==> src/rtl/traffic_light_monitor.sv <==
// -----------------------------------------------------------------------------
// traffic_light_monitor
//
// Passive checker for the 3-bit one-hot light bus produced by the traffic-light
// FSM. It follows the observed phase, measures how long each phase is held,
// flags illegal codes, out-of-order transitions and out-of-range dwell times
// (all sticky), and counts completed RED->GREEN cycles. Never drives the FSM.
//
// Ports
//   clk              system clock, rising edge
//   rst              asynchronous active-low reset
//   lights_in[2:0]   observed code: [2]=red, [1]=yellow, [0]=green
//   clear_err        synchronous clear of the sticky error flags
//   phase[1:0]       tracked phase: 00 SYNC, 01 GREEN, 10 YELLOW, 11 RED
//   dwell_cnt        clocks the current phase has been held (saturating)
//   cycle_count[15:0] legal RED->GREEN transitions, wraps
//   cycle_done       one-clock pulse on each legal RED->GREEN transition
//   err_illegal_code sticky: non-one-hot code seen
//   err_bad_order    sticky: transition out of GREEN->YELLOW->RED order
//   err_dwell        sticky: phase held outside its [MIN,MAX] window
//   err_any          registered OR of the three sticky flags
// -----------------------------------------------------------------------------
module traffic_light_monitor #(
  parameter int unsigned GREEN_MIN     = 4,
  parameter int unsigned GREEN_MAX     = 8,
  parameter int unsigned YELLOW_CYCLES = 2,
  parameter int unsigned RED_MIN       = 4,
  parameter int unsigned RED_MAX       = 8,
  parameter int unsigned CNT_W         = 8
) (
  input  logic             clk,
  input  logic             rst,
  input  logic [2:0]       lights_in,
  input  logic             clear_err,
  output logic [1:0]       phase,
  output logic [CNT_W-1:0] dwell_cnt,
  output logic [15:0]      cycle_count,
  output logic             cycle_done,
  output logic             err_illegal_code,
  output logic             err_bad_order,
  output logic             err_dwell,
  output logic             err_any
);

  typedef enum logic [1:0] {
    PH_SYNC   = 2'b00,
    PH_GREEN  = 2'b01,
    PH_YELLOW = 2'b10,
    PH_RED    = 2'b11
  } phase_e;

  localparam logic [CNT_W-1:0] GREEN_MIN_C = CNT_W'(GREEN_MIN);
  localparam logic [CNT_W-1:0] GREEN_MAX_C = CNT_W'(GREEN_MAX);
  localparam logic [CNT_W-1:0] YELLOW_C    = CNT_W'(YELLOW_CYCLES);
  localparam logic [CNT_W-1:0] RED_MIN_C   = CNT_W'(RED_MIN);
  localparam logic [CNT_W-1:0] RED_MAX_C   = CNT_W'(RED_MAX);
  localparam logic [CNT_W-1:0] DWELL_ONE   = CNT_W'(1);

  // State
  phase_e           phase_q,            phase_d;
  logic [CNT_W-1:0] dwell_q,            dwell_d;
  logic [15:0]      cycle_count_q,      cycle_count_d;
  logic             cycle_done_q,       cycle_done_d;
  logic             first_q,            first_d;
  logic             err_illegal_q,      err_illegal_d;
  logic             err_order_q,        err_order_d;
  logic             err_dwell_q,        err_dwell_d;
  logic             err_any_q,          err_any_d;

  // Decode helpers
  logic             code_legal;
  phase_e           code_phase;
  phase_e           succ_phase;
  logic [CNT_W-1:0] cur_min;
  logic [CNT_W-1:0] cur_max;
  logic             set_illegal;
  logic             set_order;
  logic             set_dwell;

  // ---------------------------------------------------------------------------
  // State register
  // ---------------------------------------------------------------------------
  // NOTE: state flops use non-blocking assignments so every flop samples the
  // pre-edge value of every other flop, independent of statement order.
  always_ff @(posedge clk or negedge rst) begin
    if (!rst) begin
      phase_q       <= PH_SYNC;
      dwell_q       <= '0;
      cycle_count_q <= '0;
      cycle_done_q  <= 1'b0;
      first_q       <= 1'b1;
      err_illegal_q <= 1'b0;
      err_order_q   <= 1'b0;
      err_dwell_q   <= 1'b0;
      err_any_q     <= 1'b0;
    end else begin
      phase_q       <= phase_d;
      dwell_q       <= dwell_d;
      cycle_count_q <= cycle_count_d;
      cycle_done_q  <= cycle_done_d;
      first_q       <= first_d;
      err_illegal_q <= err_illegal_d;
      err_order_q   <= err_order_d;
      err_dwell_q   <= err_dwell_d;
      err_any_q     <= err_any_d;
    end
  end

  // ---------------------------------------------------------------------------
  // Next-state logic
  // ---------------------------------------------------------------------------
  // NOTE: every signal assigned here gets a default at the top of the block so
  // no path leaves it unassigned, which would otherwise infer a latch.
  always_comb begin
    code_legal    = 1'b1;
    code_phase    = PH_SYNC;
    succ_phase    = PH_SYNC;
    cur_min       = '0;
    cur_max       = '0;
    set_illegal   = 1'b0;
    set_order     = 1'b0;
    set_dwell     = 1'b0;
    phase_d       = phase_q;
    dwell_d       = dwell_q;
    first_d       = first_q;
    cycle_count_d = cycle_count_q;
    cycle_done_d  = 1'b0;

    case (lights_in)
      3'b001:  code_phase = PH_GREEN;
      3'b010:  code_phase = PH_YELLOW;
      3'b100:  code_phase = PH_RED;
      default: code_legal = 1'b0;
    endcase

    // Dwell window and legal successor of the phase being left/extended.
    // Yellow has a single exact length, so its MIN and MAX coincide.
    case (phase_q)
      PH_GREEN:  begin cur_min = GREEN_MIN_C; cur_max = GREEN_MAX_C; succ_phase = PH_YELLOW; end
      PH_YELLOW: begin cur_min = YELLOW_C;    cur_max = YELLOW_C;    succ_phase = PH_RED;    end
      PH_RED:    begin cur_min = RED_MIN_C;   cur_max = RED_MAX_C;   succ_phase = PH_GREEN;  end
      default:   begin cur_min = '0;          cur_max = '0;          succ_phase = PH_SYNC;   end
    endcase

    if (!code_legal) begin
      // Lose lock: restart tracking as if just out of reset.
      set_illegal = 1'b1;
      phase_d     = PH_SYNC;
      dwell_d     = '0;
      first_d     = 1'b1;
    end else if (phase_q == PH_SYNC) begin
      // Joining mid-stream: the first phase may be partial, so first_q stays
      // set and suppresses its minimum-length check on exit.
      phase_d = code_phase;
      dwell_d = DWELL_ONE;
    end else if (code_phase == phase_q) begin
      if (dwell_q != '1) begin
        dwell_d = dwell_q + DWELL_ONE;
      end
      // Fires exactly once, on the edge the count would reach MAX + 1.
      if (dwell_q == cur_max) begin
        set_dwell = 1'b1;
      end
    end else begin
      if (!first_q && (dwell_q < cur_min)) begin
        set_dwell = 1'b1;
      end
      if (code_phase != succ_phase) begin
        set_order = 1'b1;
      end else if (phase_q == PH_RED) begin
        cycle_done_d  = 1'b1;
        cycle_count_d = cycle_count_q + 16'd1;
      end
      phase_d = code_phase;
      dwell_d = DWELL_ONE;
      first_d = 1'b0;
    end

    // A new error event on the same edge as clear_err wins.
    err_illegal_d = (err_illegal_q & ~clear_err) | set_illegal;
    err_order_d   = (err_order_q   & ~clear_err) | set_order;
    err_dwell_d   = (err_dwell_q   & ~clear_err) | set_dwell;
    err_any_d     = err_illegal_d | err_order_d | err_dwell_d;
  end

  // ---------------------------------------------------------------------------
  // Outputs (all registered)
  // ---------------------------------------------------------------------------
  always_comb begin
    phase            = phase_q;
    dwell_cnt        = dwell_q;
    cycle_count      = cycle_count_q;
    cycle_done       = cycle_done_q;
    err_illegal_code = err_illegal_q;
    err_bad_order    = err_order_q;
    err_dwell        = err_dwell_q;
    err_any          = err_any_q;
  end

endmodule

==> config.mk <==
export PLATFORM = asap7
export DESIGN_NAME = traffic_light_monitor
export DESIGN_NICKNAME = d
export VERILOG_FILES = /design/src/rtl/traffic_light_monitor.sv
export SDC_FILE = /design/constraint.sdc
export NUM_CORES = 1
export LEC_CHECK = 0
export ABC_AREA = 1
export ABC_CLOCK_PERIOD_IN_PS = 225
export BUFFER_PORTS_ARGS = -buffer_cell BUFx2_ASAP7_75t_R
export CAP_MARGIN = 20
export CORE_ASPECT_RATIO = 1.5
export CORE_MARGIN = 1
export CORE_UTILIZATION = 25
export CORNER = TC
export CTS_CLUSTER_SIZE = 24
export DETAILED_ROUTE_END_ITERATION = 12
export GPL_ROUTABILITY_DRIVEN = 0
export PLACE_DENSITY = 0.56
export SETUP_SLACK_MARGIN = 2.0
export SYNTH_ARGS = -nofsm -noshare
export SYNTH_HDL_FRONTEND = slang
export SYNTH_SLANG_ARGS = --single-unit
==> constraint.sdc <==
# times in ps, capacitances in fF
create_clock -name clk -period 225 [get_ports clk]
set_input_delay 33.75 -clock clk [delete_from_list [all_inputs] [get_ports clk]]
set_output_delay 33.75 -clock clk [all_outputs]
set_load 1 [all_outputs]
Word level (Yosys, flattened, before mapping)
Cells that the tools add are included.
{ "word_totals": {"regBits": 32, "out_inout_bits": 31, "elab_cells": 75} }
{ "classes": {"n_addsub": 2, "order_cmp": 1, "n_eq_ne": 14, "muxes": 30, "n_bitwise": 12, "reduce_logical": 7} }
{ "op_table": {"columns": ["cell", "n"], "rows": [
  ["2-to-1 mux 8 bit", 4],
  ["2-to-1 mux 1 bit", 19],
  ["adder 16 x 1 -> 16 bit (second input constant)", 1],
  ["case mux 2 bit (3 select lines)", 2],
  ["adder 8 x 1 -> 8 bit (second input constant)", 1],
  ["equality test 8 bit", 1],
  ["less-than comparator 8 bit", 1],
  ["inequality test 8 bit (second input constant)", 1],
  ["case mux 4 bit (2 select lines)", 1],
  ["2-to-1 mux 2 bit", 3],
  ["case mux 3 bit (2 select lines)", 1],
  ["bitwise OR 1 bit", 5],
  ["AND reduction 5 bit", 1],
  ["equality test 2 bit (second input constant)", 2],
  ["inequality test 2 bit (second input constant)", 2],
  ["inequality test 4 x 3 -> 1 bit (second input constant)", 1],
  ["inverter 1 bit", 4],
  ["AND 1 bit", 3],
  ["equality test 3 x 1 -> 1 bit (second input constant)", 1],
  ["equality test 3 x 2 -> 1 bit (second input constant)", 1],
  ["equality test 3 bit (second input constant)", 1],
  ["inequality test 3 bit (second input constant)", 1],
  ["OR reduction 3 bit", 1],
  ["equality test 2 x 1 -> 1 bit (second input constant)", 1],
  ["7 further kinds", 7]
]} }

Logic depth before layout (Yosys ltp)
Gate-level depths: netlist (run 1).
{ "depth": {"word_depth": 11, "depth_mapped": 10} }

Worst setup path after synthesis (run 1)
Ideal clock, no wire load.
{ "synth_path": {"kind": "reg-to-reg", "startpoint": "register dwell_q[1], in the netlist dwell_cnt[1]", "endpoint": "register dwell_q[0], in the netlist dwell_cnt[0]", "t_arrival_ps": 227.2, "path_slack_ps": -30.5, "path_stages_with_launch": 8, "path_buffers": 0, "synth_period_minus_slack_ps": 255.5, "cell_sequence": "DFFASRHQNx1 NOR2x1 NAND2x1 NOR2x1 AND3x1 AND2x2 NAND2x1 OAI22x1"} }
{ "synth_via": {"elab_chain_cells": 2} }
{ "synth_rtl": {"columns": ["item", "line_no", "rtl"], "rows": [
  ["start: declaration", "61", "logic [CNT_W-1:0] dwell_q, dwell_d;"],
  ["start signal: assignment", "98", "dwell_q <= dwell_d;"],
  ["inequality test 8 bit", "157", "if (dwell_q != '1) begin"],
  ["inequality test 4 x 3 -> 1 bit (no source line)", null, null]
]} }
No other way between the ends.
A chain may end at the register's enable or synchronous reset.

Final worst setup path (run 1)
{ "layout_path": {"startpoint": "register phase_q[1], in the netlist phase[1]", "endpoint": "register err_any_q, in the netlist err_any"} }
{ "layout_via": {"elab_chain_cells": 11, "word_cells_on_any_way": 26, "classes_between": "order compare: 1; eq/ne: 6; mux: 12; bitwise: 4; reduce/logical: 3"} }
{ "layout_rtl": {"columns": ["item", "line_no", "rtl"], "rows": [
  ["start: declaration", "60", "phase_e phase_q, phase_d;"],
  ["start signal: assignment", "97", "phase_q <= phase_d;"],
  ["equality test 2 bit / equality test 2 x 1 -> 1 bit (equally long branches)", "138", "case (phase_q)"],
  ["OR reduction 2 bit (no source line)", null, null],
  ["case mux 3 bit (2 select lines)", "138", null],
  ["less-than comparator 8 bit", "165", "if (!first_q && (dwell_q < cur_min)) begin"],
  ["logical AND 1 bit", "165", null],
  ["2-to-1 mux 1 bit", "165", null],
  ["2-to-1 mux 1 bit", "156", "end else if (code_phase == phase_q) begin"],
  ["2-to-1 mux 1 bit", "151", "end else if (phase_q == PH_SYNC) begin"],
  ["2-to-1 mux 1 bit", "145", "if (!code_legal) begin"],
  ["bitwise OR 1 bit", "182", "err_dwell_d = (err_dwell_q & ~clear_err) | set_dwell;"],
  ["bitwise OR 1 bit (*)", "183", "err_any_d = err_illegal_d | err_order_d | err_dwell_d;"],
  ["named net err_any_d", "68", "logic err_any_q, err_any_d;"],
  ["end signal: assignment", "105", "err_any_q <= err_any_d;"],
  ["end: declaration", "68", null]
]} }
Mark *: on every way through the listed nets, which the timed path passes. The rest lies on a longest branch.

==> results of run 1 <==
-- metal layers --
metal  global-route usage [%]  wire length [um]  vias up  part of all wire [%]
M7                          0                 0        -                     0
M6                          0                 0        0                     0
M5                       1.19                21        0                   3.6
M4                       1.68                46       24                   7.8
M3                       10.2               329       85                    56
M2                       8.09               191     1193                    32
M1                          -                 -      917                     -
-- power by group --
group	switching (mW)	internal [mW]
Sequential	0.0119	0.137
Clock	0.0591	0.0648
Combinational	0.0768	0.0806
-- layout make-up --
class	count	area, um^2	area share [%]
clock buffers	7	0.787	1.72
clock inverters	1	0.0729	0.159
inverters	43	2.14	4.68
multi-input cells	141	17.2	37.7
flip-flops and latches	32	12.1	26.5
well taps	100	2.92	6.37
tie cells	32	1.40	3.06
repair buffers	102	9.08	19.8
-- worst max path at each step --
stage,startpoint,to,slack [ps],cells after the start
after floorplan,dwell_cnt[1],dwell_cnt[0],-17,7
after global placement,phase[1],err_any,-30,8
after detailed placement,lights_in[1],cycle_count[1],-33,8
after CTS,phase[1],err_any,-22,8
after global routing,phase[1],err_any,-25,8
final,phase[1],err_any,-17,8
-- cell usage in the layout, fill, tap and decap left out, types with 12 or more instances in the layout --
| master | count |
|---|---|
| TIEHIx1_ASAP7_75t_R | 32 |
| BUFx2_ASAP7_75t_R | 36 |
| DFFASRHQNx1_ASAP7_75t_R | 32 |
| INVx1_ASAP7_75t_R | 32 |
| BUFx3_ASAP7_75t_R | 55 |
| OAI21x1_ASAP7_75t_R | 14 |
| AOI21x1_ASAP7_75t_R | 12 |
| NOR2x1_ASAP7_75t_R | 22 |
| XOR2x2_ASAP7_75t_R | 14 |
-- cell families (layout without fill, tap and decap cells) --
group | count (synthesis) | count (layout) | share of synthesized area (%)
AND/OR/NAND/NOR | 84 | 84 | 28.4
AO/OA/AOI/OAI | 40 | 40 | 14.3
XOR/XNOR | 17 | 17 | 8.72
buffers and inverters | 51 | 153 | 10.0
other | 1 | 32 | 0.138
flip-flops | 32 | 32 | 38.4
-- flip-flops by register name, summed over array words and instances (netlist names) --
signal / cells
cycle_count: 16
dwell_cnt: 8
phase: 2
cycle_done: 1
err_any: 1
err_bad_order: 1
err_dwell: 1
err_illegal_code: 1
first_q: 1
-- stage by stage --
| step | setup WS [ps] | power, mW | TNS (ps) | utilization (%) |
|---|---|---|---|---|
| 6_report | -17.2 | 0.430 | -169 | 37.1 |
| 3_5_place_dp | -32.9 | 0.300 | -597 | 34.4 |
| 3_3_place_gp | -30.4 | 0.299 | -510 | 34.4 |
| 2_1_floorplan | -16.7 | 0.249 | -145 | - |
| 4_1_cts | -21.7 | 0.429 | -262 | 35.9 |
| 5_1_grt | -25.1 | 0.448 | -361 | 37.1 |
-- worst max-delay path, cell delays in order, from the launching register on --
cell and delay, ps:
DFFASRHQNx1_ASAP7_75t_R 73, BUFx6f_ASAP7_75t_R 30, INVx6_ASAP7_75t_R 9, AND3x4_ASAP7_75t_R 26, NOR2x1_ASAP7_75t_R 10, OR3x1_ASAP7_75t_R 33
OAI21x1_ASAP7_75t_R 16, NOR2x1_ASAP7_75t_R 16, NAND2x1_ASAP7_75t_R 13
-- timing repair --
item	in CTS	in global routing
resized for setup	11	21
pin swaps	9	13
setup buffers	4	5
cloned	0	0
hold endpoints to repair	15	0
endpoints found under the setup margin	30	34
hold buffers	3	0
==> out/summary.txt, run 1 <==
STATUS
--------------------------------------------------------------------------------
Run status                                                          complete, but fails checks
Violations in the final reports                                     setup timing

GLOBAL ROUTING
--------------------------------------------------------------------------------
Wire length of the first global-routing pass                             1.01 mm
Largest net degree at the start of global routing                             18
Vias in the first global route                                              2268
Aggregate global routing overflow                                              0
Aggregate global-route resource usage                                      4.41%

PLACE
--------------------------------------------------------------------------------
Estimated wirelength of the detail-placed design                          498 um
Post-placement cell count                                                    438
Placed inst area                                                       42.4 um^2
Quantity of I/O buffers inserted on ports                                     36

STA
--------------------------------------------------------------------------------
Final hold viol count                                                          0
Final Hold Slack                                                         8.05 ps
Worst setup slack after layout                                          -17.2 ps
Max-slew violation total from the final report                                 0
Transition time at the pin with the least slew margin                    55.9 ps
Final setup violating endpoints                                               18
Relative slew slack                                                        82.5%
Max Clock Skew                                                           3.53 ps
Setup repair after global routing missed its margin                         true
Part of the cycle the worst path needs                                      108%
Maximum frequency from static timing analysis                           4130 MHz
Shortest clock period the worst path allows after layout                  242 ps

POWER AND IR DROP
--------------------------------------------------------------------------------
IR Drop Worst-Case VDD                                                   2.88 mV
Power density over the cells                                        9410 nW/um^2
Static power due to leakage                                              40.2 nW

FLOORPLAN
--------------------------------------------------------------------------------
Die boundary height                                                      15.8 um
Die Width                                                                11.2 um
Total number of placement rows                                                50
Number of placed I/O pins                                                     37
Core Area                                                               123 um^2
Initial Utilization                                                        25.7%
Die Footprint                                                           176 um^2

ROUTE
--------------------------------------------------------------------------------
Routed Wire Length                                                        588 um
Final routed DRC violation total                                               0
Number of vias in the routed layout                                         2219
Drt initial violations                                                        60
1st-pass router iterations                                                     4
Count of nets left with antenna violations after detail routing                0
Via/cell ratio                                                              4.84
Average wire length per cell after detail routing                        1.28 um

FINISH
--------------------------------------------------------------------------------
Layout net count                                                             363
Antenna fix cells                                                              0
Final non-filler cell area                                             45.8 um^2
Final Non-Filler Cells                                                       458
Number of fill cells                                                         640
Fraction of final layout cells with drive strength greater than 1          47.8%
Layout Area Growth over Synthesis                                          44.8%

YOSYS
--------------------------------------------------------------------------------
Cell taking the most area after synthesis                           DFFASRHQNx1_ASAP7_75t_R
Synthesized area divided by synthesized cell count                    0.140 um^2
Distinct cell type count after synthesis                                      29
Post-synthesis instance area                                           31.6 um^2
Number of warnings reported in the yosys synthesis log                         1
Synth Flop Type                                                     DFFASRHQNx1_ASAP7_75t_R
Commonest cells post-synth                                          38 x INVx1_ASAP7_75t_R, 32 x DFFASRHQNx1_ASAP7_75t_R, 26 x NOR2x1_ASAP7_75t_R
Fraction of post-synthesis cell area in the top cell type by area          38.4%
Synth Register Bits                                                           32
Async SR Flop Fraction                                                      100%
Fraction of the yosys area taken by sequential cells                       38.4%
Top area cells in the synthesized netlist                           DFFASRHQNx1_ASAP7_75t_R 38%, NOR2x1_ASAP7_75t_R 7.2%, XOR2x2_ASAP7_75t_R 7.1%
Cell with the most instances after synthesis                        INVx1_ASAP7_75t_R
Post-Synthesis Cells                                                         225

CRITICAL PATH
--------------------------------------------------------------------------------
Worst R2R Setup Slack                                                     -17 ps
Worst reg2reg path depth                                                       8
Nature of the critical path endpoint                                        flop
Worst Path Required                                                       264 ps
R2r startpoint                                                          phase[1]
Highest net fanout along the worst path                                        4
Signal arrival time at the worst endpoint                                 281 ps
Critical path class                                                   reg -> reg
Startpoint class of the critical path                                       flop
Endpoint of the most critical register-to-register path                  err_any

CLOCKING
--------------------------------------------------------------------------------
CTS tree                                                                   built
Insertion delay to the later sink of the worst-skew pair                   55 ps
CTS Root Cell                                                       BUFx4_ASAP7_75t_R
Clock Path Buffers                                                             2
Number of sinks driven by the clock tree                                      32
Worst-path clk slew                                                        22 ps
Clock buffers created by TritonCTS                                             5
CTS H-tree lvls                                                                2

JOB
--------------------------------------------------------------------------------
Number of max-cap violations                                                   0

MIN PATH
--------------------------------------------------------------------------------
Hold/Removal Path Class                                              in -> async

No activity file was read; power rests on OpenSTA's default activity.
==> run 2, diff against run 1 <==
--- a/config.mk
+++ b/config.mk
@@ -6,7 +6,7 @@
 export NUM_CORES = 1
 export LEC_CHECK = 0
 export ABC_AREA = 1
-export ABC_CLOCK_PERIOD_IN_PS = 225
+export ABC_CLOCK_PERIOD_IN_PS = 210
 export BUFFER_PORTS_ARGS = -buffer_cell BUFx2_ASAP7_75t_R
 export CAP_MARGIN = 20
 export CORE_ASPECT_RATIO = 1.5
@@ -16,6 +16,7 @@
 export CTS_CLUSTER_SIZE = 24
 export DETAILED_ROUTE_END_ITERATION = 12
 export GPL_ROUTABILITY_DRIVEN = 0
+export HOLD_SLACK_MARGIN = 15.0
 export PLACE_DENSITY = 0.56
 export SETUP_SLACK_MARGIN = 2.0
 export SYNTH_ARGS = -nofsm -noshare
==> constraint.sdc (replaced) <==
# times in ps, capacitances in fF
create_clock -name clk -period 210 [get_ports clk]
set_input_delay 31.5 -clock clk [delete_from_list [all_inputs] [get_ports clk]]
set_output_delay 31.5 -clock clk [all_outputs]
set_load 1 [all_outputs]
==> run 2 against run 1 <==
Compared with the run above: the flow still finishes with violations (setup timing); total power rose by 9.8%; clock-buffer cell count did not move; sequential power rose by 7%; critical path depth fell by 1; cell area rose by 8.1%; clock power rose by 7%; final cell count rose by 7.9%; largest power group unchanged; largest cell class unchanged; setup slack got worse by 13 ps.
==> out/summary.txt, run 2 (synthesis gave the netlist of run 1 again) <==
FLOORPLAN
-------------------------------------------------------------------------------------
Die Width                                                                     11.2 um   unchanged
Initial Utilization                                                             25.7%   unchanged
Die boundary height                                                           15.8 um   unchanged
Total number of placement rows                                                     50   unchanged
Number of placed I/O pins                                                          37   unchanged
Die Footprint                                                                176 um^2   unchanged
Core Area                                                                    123 um^2   unchanged

CLOCKING
-------------------------------------------------------------------------------------
Insertion delay to the later sink of the worst-skew pair                        55 ps   about the same
Clock Path Buffers                                                                  2   unchanged
CTS H-tree lvls                                                                     2   unchanged
CTS Root Cell                                                            BUFx4_ASAP7_75t_R   unchanged
Clock buffers created by TritonCTS                                                  5   unchanged
CTS tree                                                                        built   unchanged
Worst-path clk slew                                                             21 ps   was 22 ps
Number of sinks driven by the clock tree                                           32   unchanged

FINISH
-------------------------------------------------------------------------------------
Most frequent cells in the layout                                        91 x BUFx3_ASAP7_75t_R, 32 x DFFASRHQNx1_ASAP7_75t_R, 32 x TIEHIx1_ASAP7_75t_R, 27 x BUFx2_ASAP7_75t_R   was 55 x BUFx3_ASAP7_75t_R, 36 x BUFx2_ASAP7_75t_R, 32 x INVx1_ASAP7_75t_R, 32 x DFFASRHQNx1_ASAP7_75t_R, 32 x TIEHIx1_ASAP7_75t_R
Utilization of the core after routing                                           40.2%   was 37.1%
Layout net count                                                                  399   was 363
Final non-filler cell area                                                  49.5 um^2   was 45.8 um^2
Antenna fix cells                                                                   0   unchanged
Fraction of final layout cells with drive strength greater than 1               53.0%   was 47.8%
Most frequent standard cell in the layout excluding fill and tap cells   BUFx3_ASAP7_75t_R   unchanged
Layout Area Growth over Synthesis                                               56.5%   was 44.8%
Max reg flops                                                                      16   unchanged

STA
-------------------------------------------------------------------------------------
Setup repair after global routing missed its margin                              true   unchanged
Max-slew violation total from the final report                                      0   unchanged
Max Clock Skew                                                                3.69 ps   was 3.53 ps
Final setup violating endpoints                                                    30   was 18
Relative slew slack                                                             75.4%   was 82.5%
Transition time at the pin with the least slew margin                         78.7 ps   was 55.9 ps
Maximum frequency from static timing analysis                                4170 MHz   was 4130 MHz
Worst setup slack after layout                                               -29.9 ps   was -17.2 ps
Setup total negative slack                                                    -606 ps   was -169 ps
Final hold viol count                                                               0   unchanged
Part of the cycle the worst path needs                                           114%   was 108%
Shortest clock period the worst path allows after layout                       240 ps   was 242 ps

POWER AND IR DROP
-------------------------------------------------------------------------------------
IR Drop Worst-Case VDD                                                        4.07 mV   was 2.88 mV
Total net switching power                                                    0.159 mW   was 0.148 mW
Share of total power in the clock network                                       28.1%   was 28.8%
Total power                                                                  0.473 mW   was 0.430 mW
Static power due to leakage                                                   50.2 nW   was 40.2 nW
Cell internal power dissipation                                              0.314 mW   was 0.283 mW
Power density over the cells                                             9560 nW/um^2   was 9410 nW/um^2
Switch share                                                                    33.6%   was 34.3%
Proportion of power drawn by flip-flops and latches                             33.9%   was 34.7%
Combinational fraction of design power                                          38.0%   was 36.6%

STATUS
-------------------------------------------------------------------------------------
Run status                                                               complete, but fails checks   unchanged
Violations in the final reports                                          setup timing   unchanged

MIN PATH
-------------------------------------------------------------------------------------
Hold/Removal Path Class                                                   in -> async   unchanged

PLACE
-------------------------------------------------------------------------------------
Placed inst area                                                            42.8 um^2   was 42.4 um^2
Estimated wirelength of the detail-placed design                               505 um   was 498 um
Setup slack at placement                                                     -37.8 ps   was -32.9 ps
Quantity of I/O buffers inserted on ports                                          36   unchanged

GLOBAL ROUTING
-------------------------------------------------------------------------------------
Vias in the first global route                                                   2420   was 2268
Peak-usage layer in the global routing report                                      M3   unchanged
M2 GRT Util                                                                     8.70%   was 8.09%
Grt M3 use                                                                      11.4%   was 10.2%
Wire length of the first global-routing pass                                  1.09 mm   was 1.01 mm
Largest net degree at the start of global routing                                  18   unchanged
Aggregate global routing overflow                                                   0   unchanged
Aggregate global-route resource usage                                           4.78%   was 4.41%
M4 Usage GRT                                                                    1.54%   was 1.68%

ROUTE
-------------------------------------------------------------------------------------
Drt initial violations                                                             44   was 60
Count of nets left with antenna violations after detail routing                     0   unchanged
Average wire length per cell after detail routing                             1.31 um   was 1.28 um
Number of vias in the routed layout                                              2372   was 2219
Routed Wire Length                                                             647 um   was 588 um
Via/cell ratio                                                                   4.80   was 4.84
1st-pass router iterations                                                          3   was 4
Final routed DRC violation total                                                    0   unchanged

CRITICAL PATH
-------------------------------------------------------------------------------------
Critical path class                                                        reg -> reg   unchanged
Signal arrival time at the worst endpoint                                      278 ps   was 281 ps
Highest net fanout along the worst path                                             6   was 4
Nature of the critical path endpoint                                             flop   unchanged
Worst Path Required                                                            248 ps   was 264 ps
Startpoint class of the critical path                                            flop   unchanged

JOB
-------------------------------------------------------------------------------------
Number of max-cap violations                                                        0   unchanged

==> run 2: cell count changes in the layout (fill, tap and decap cells not counted), moves of 3 or more <==
cell and delta:
BUFx3_ASAP7_75t_R +36, BUFx2_ASAP7_75t_R -9, BUFx6f_ASAP7_75t_R +8, INVx1_ASAP7_75t_R -8, INVx2_ASAP7_75t_R +6, INVx3_ASAP7_75t_R +3
==> run 2: metal layers <==
layer / wire length [um] / share of wire (%)
M4: 37 / 5.7
M6: 0 / 0
M2: 212 / 33
M5: 18 / 2.8
M7: 0 / 0
M3: 379 / 59
==> run 2: power groups by stage <==
stage               logic [mW]  clock network (mW)  registers, mW
CTS                      0.175               0.135          0.161
detailed placement       0.155                   0          0.164
global placement         0.154                   0          0.164
global route             0.190               0.142          0.162
floorplan                0.102                   0          0.165
finish                   0.180               0.133          0.160
==> run 2: area by class of cell <==
| class | instances | area [um^2] |
|---|---|---|
| Clock inverter | 1 | 0.0729 |
| Tap cell | 100 | 2.92 |
| Tie cell | 32 | 1.40 |
| Fill cell | 624 | 73.7 |
| Inverter | 43 | 2.27 |
| Clock buffer | 7 | 0.787 |
| Timing Repair Buffer | 138 | 13.2 |
| Multi-Input combinational cell | 141 | 16.7 |
| Sequential cell | 32 | 12.1 |
==> run 2: final timing paths <==
check,end,cells past startpoint,slack (ps),from
worst max register to register,cycle_count[4],7,-30,phase[0]
min in group clk,err_bad_order,5,21,clear_err
worst min register to register,err_illegal_code,2,73,err_illegal_code
worst max-delay path,cycle_count[4],7,-30,phase[0]
worst min-delay path,cycle_count[11],4,17,rst
max in group asynchronous,first_q,4,129,rst
==> run 2: per-stage QoR <==
| stage | instances | hold slack [ps] |
|---|---|---|
| after floorplan | 256 | 4.83 |
| after global placement | 439 | 47.1 |
| after detailed placement | 439 | 46.3 |
| after CTS | 482 | 16.4 |
| after global routing | 494 | 15.3 |
| final | 494 | 17.0 |
==> run 2: timing repair <==
action	4_1_cts	5_1_grt
gates resized for setup	25	25
hold buffers	6	0
endpoints found under the setup margin	44	49
setup buffers	30	13
pin swaps	15	13
hold endpoints to repair	20	0
==> run 2: critical path, cell delays in order, from the launching register on <==
cell,delay [ps]
DFFASRHQNx1_ASAP7_75t_R,79
INVx3_ASAP7_75t_R,23
AND3x4_ASAP7_75t_R,33
BUFx12f_ASAP7_75t_R,20
NAND2x2_ASAP7_75t_R,17
NOR2x2_ASAP7_75t_R,17
AND2x4_ASAP7_75t_R,23
NOR2x2_ASAP7_75t_R,9
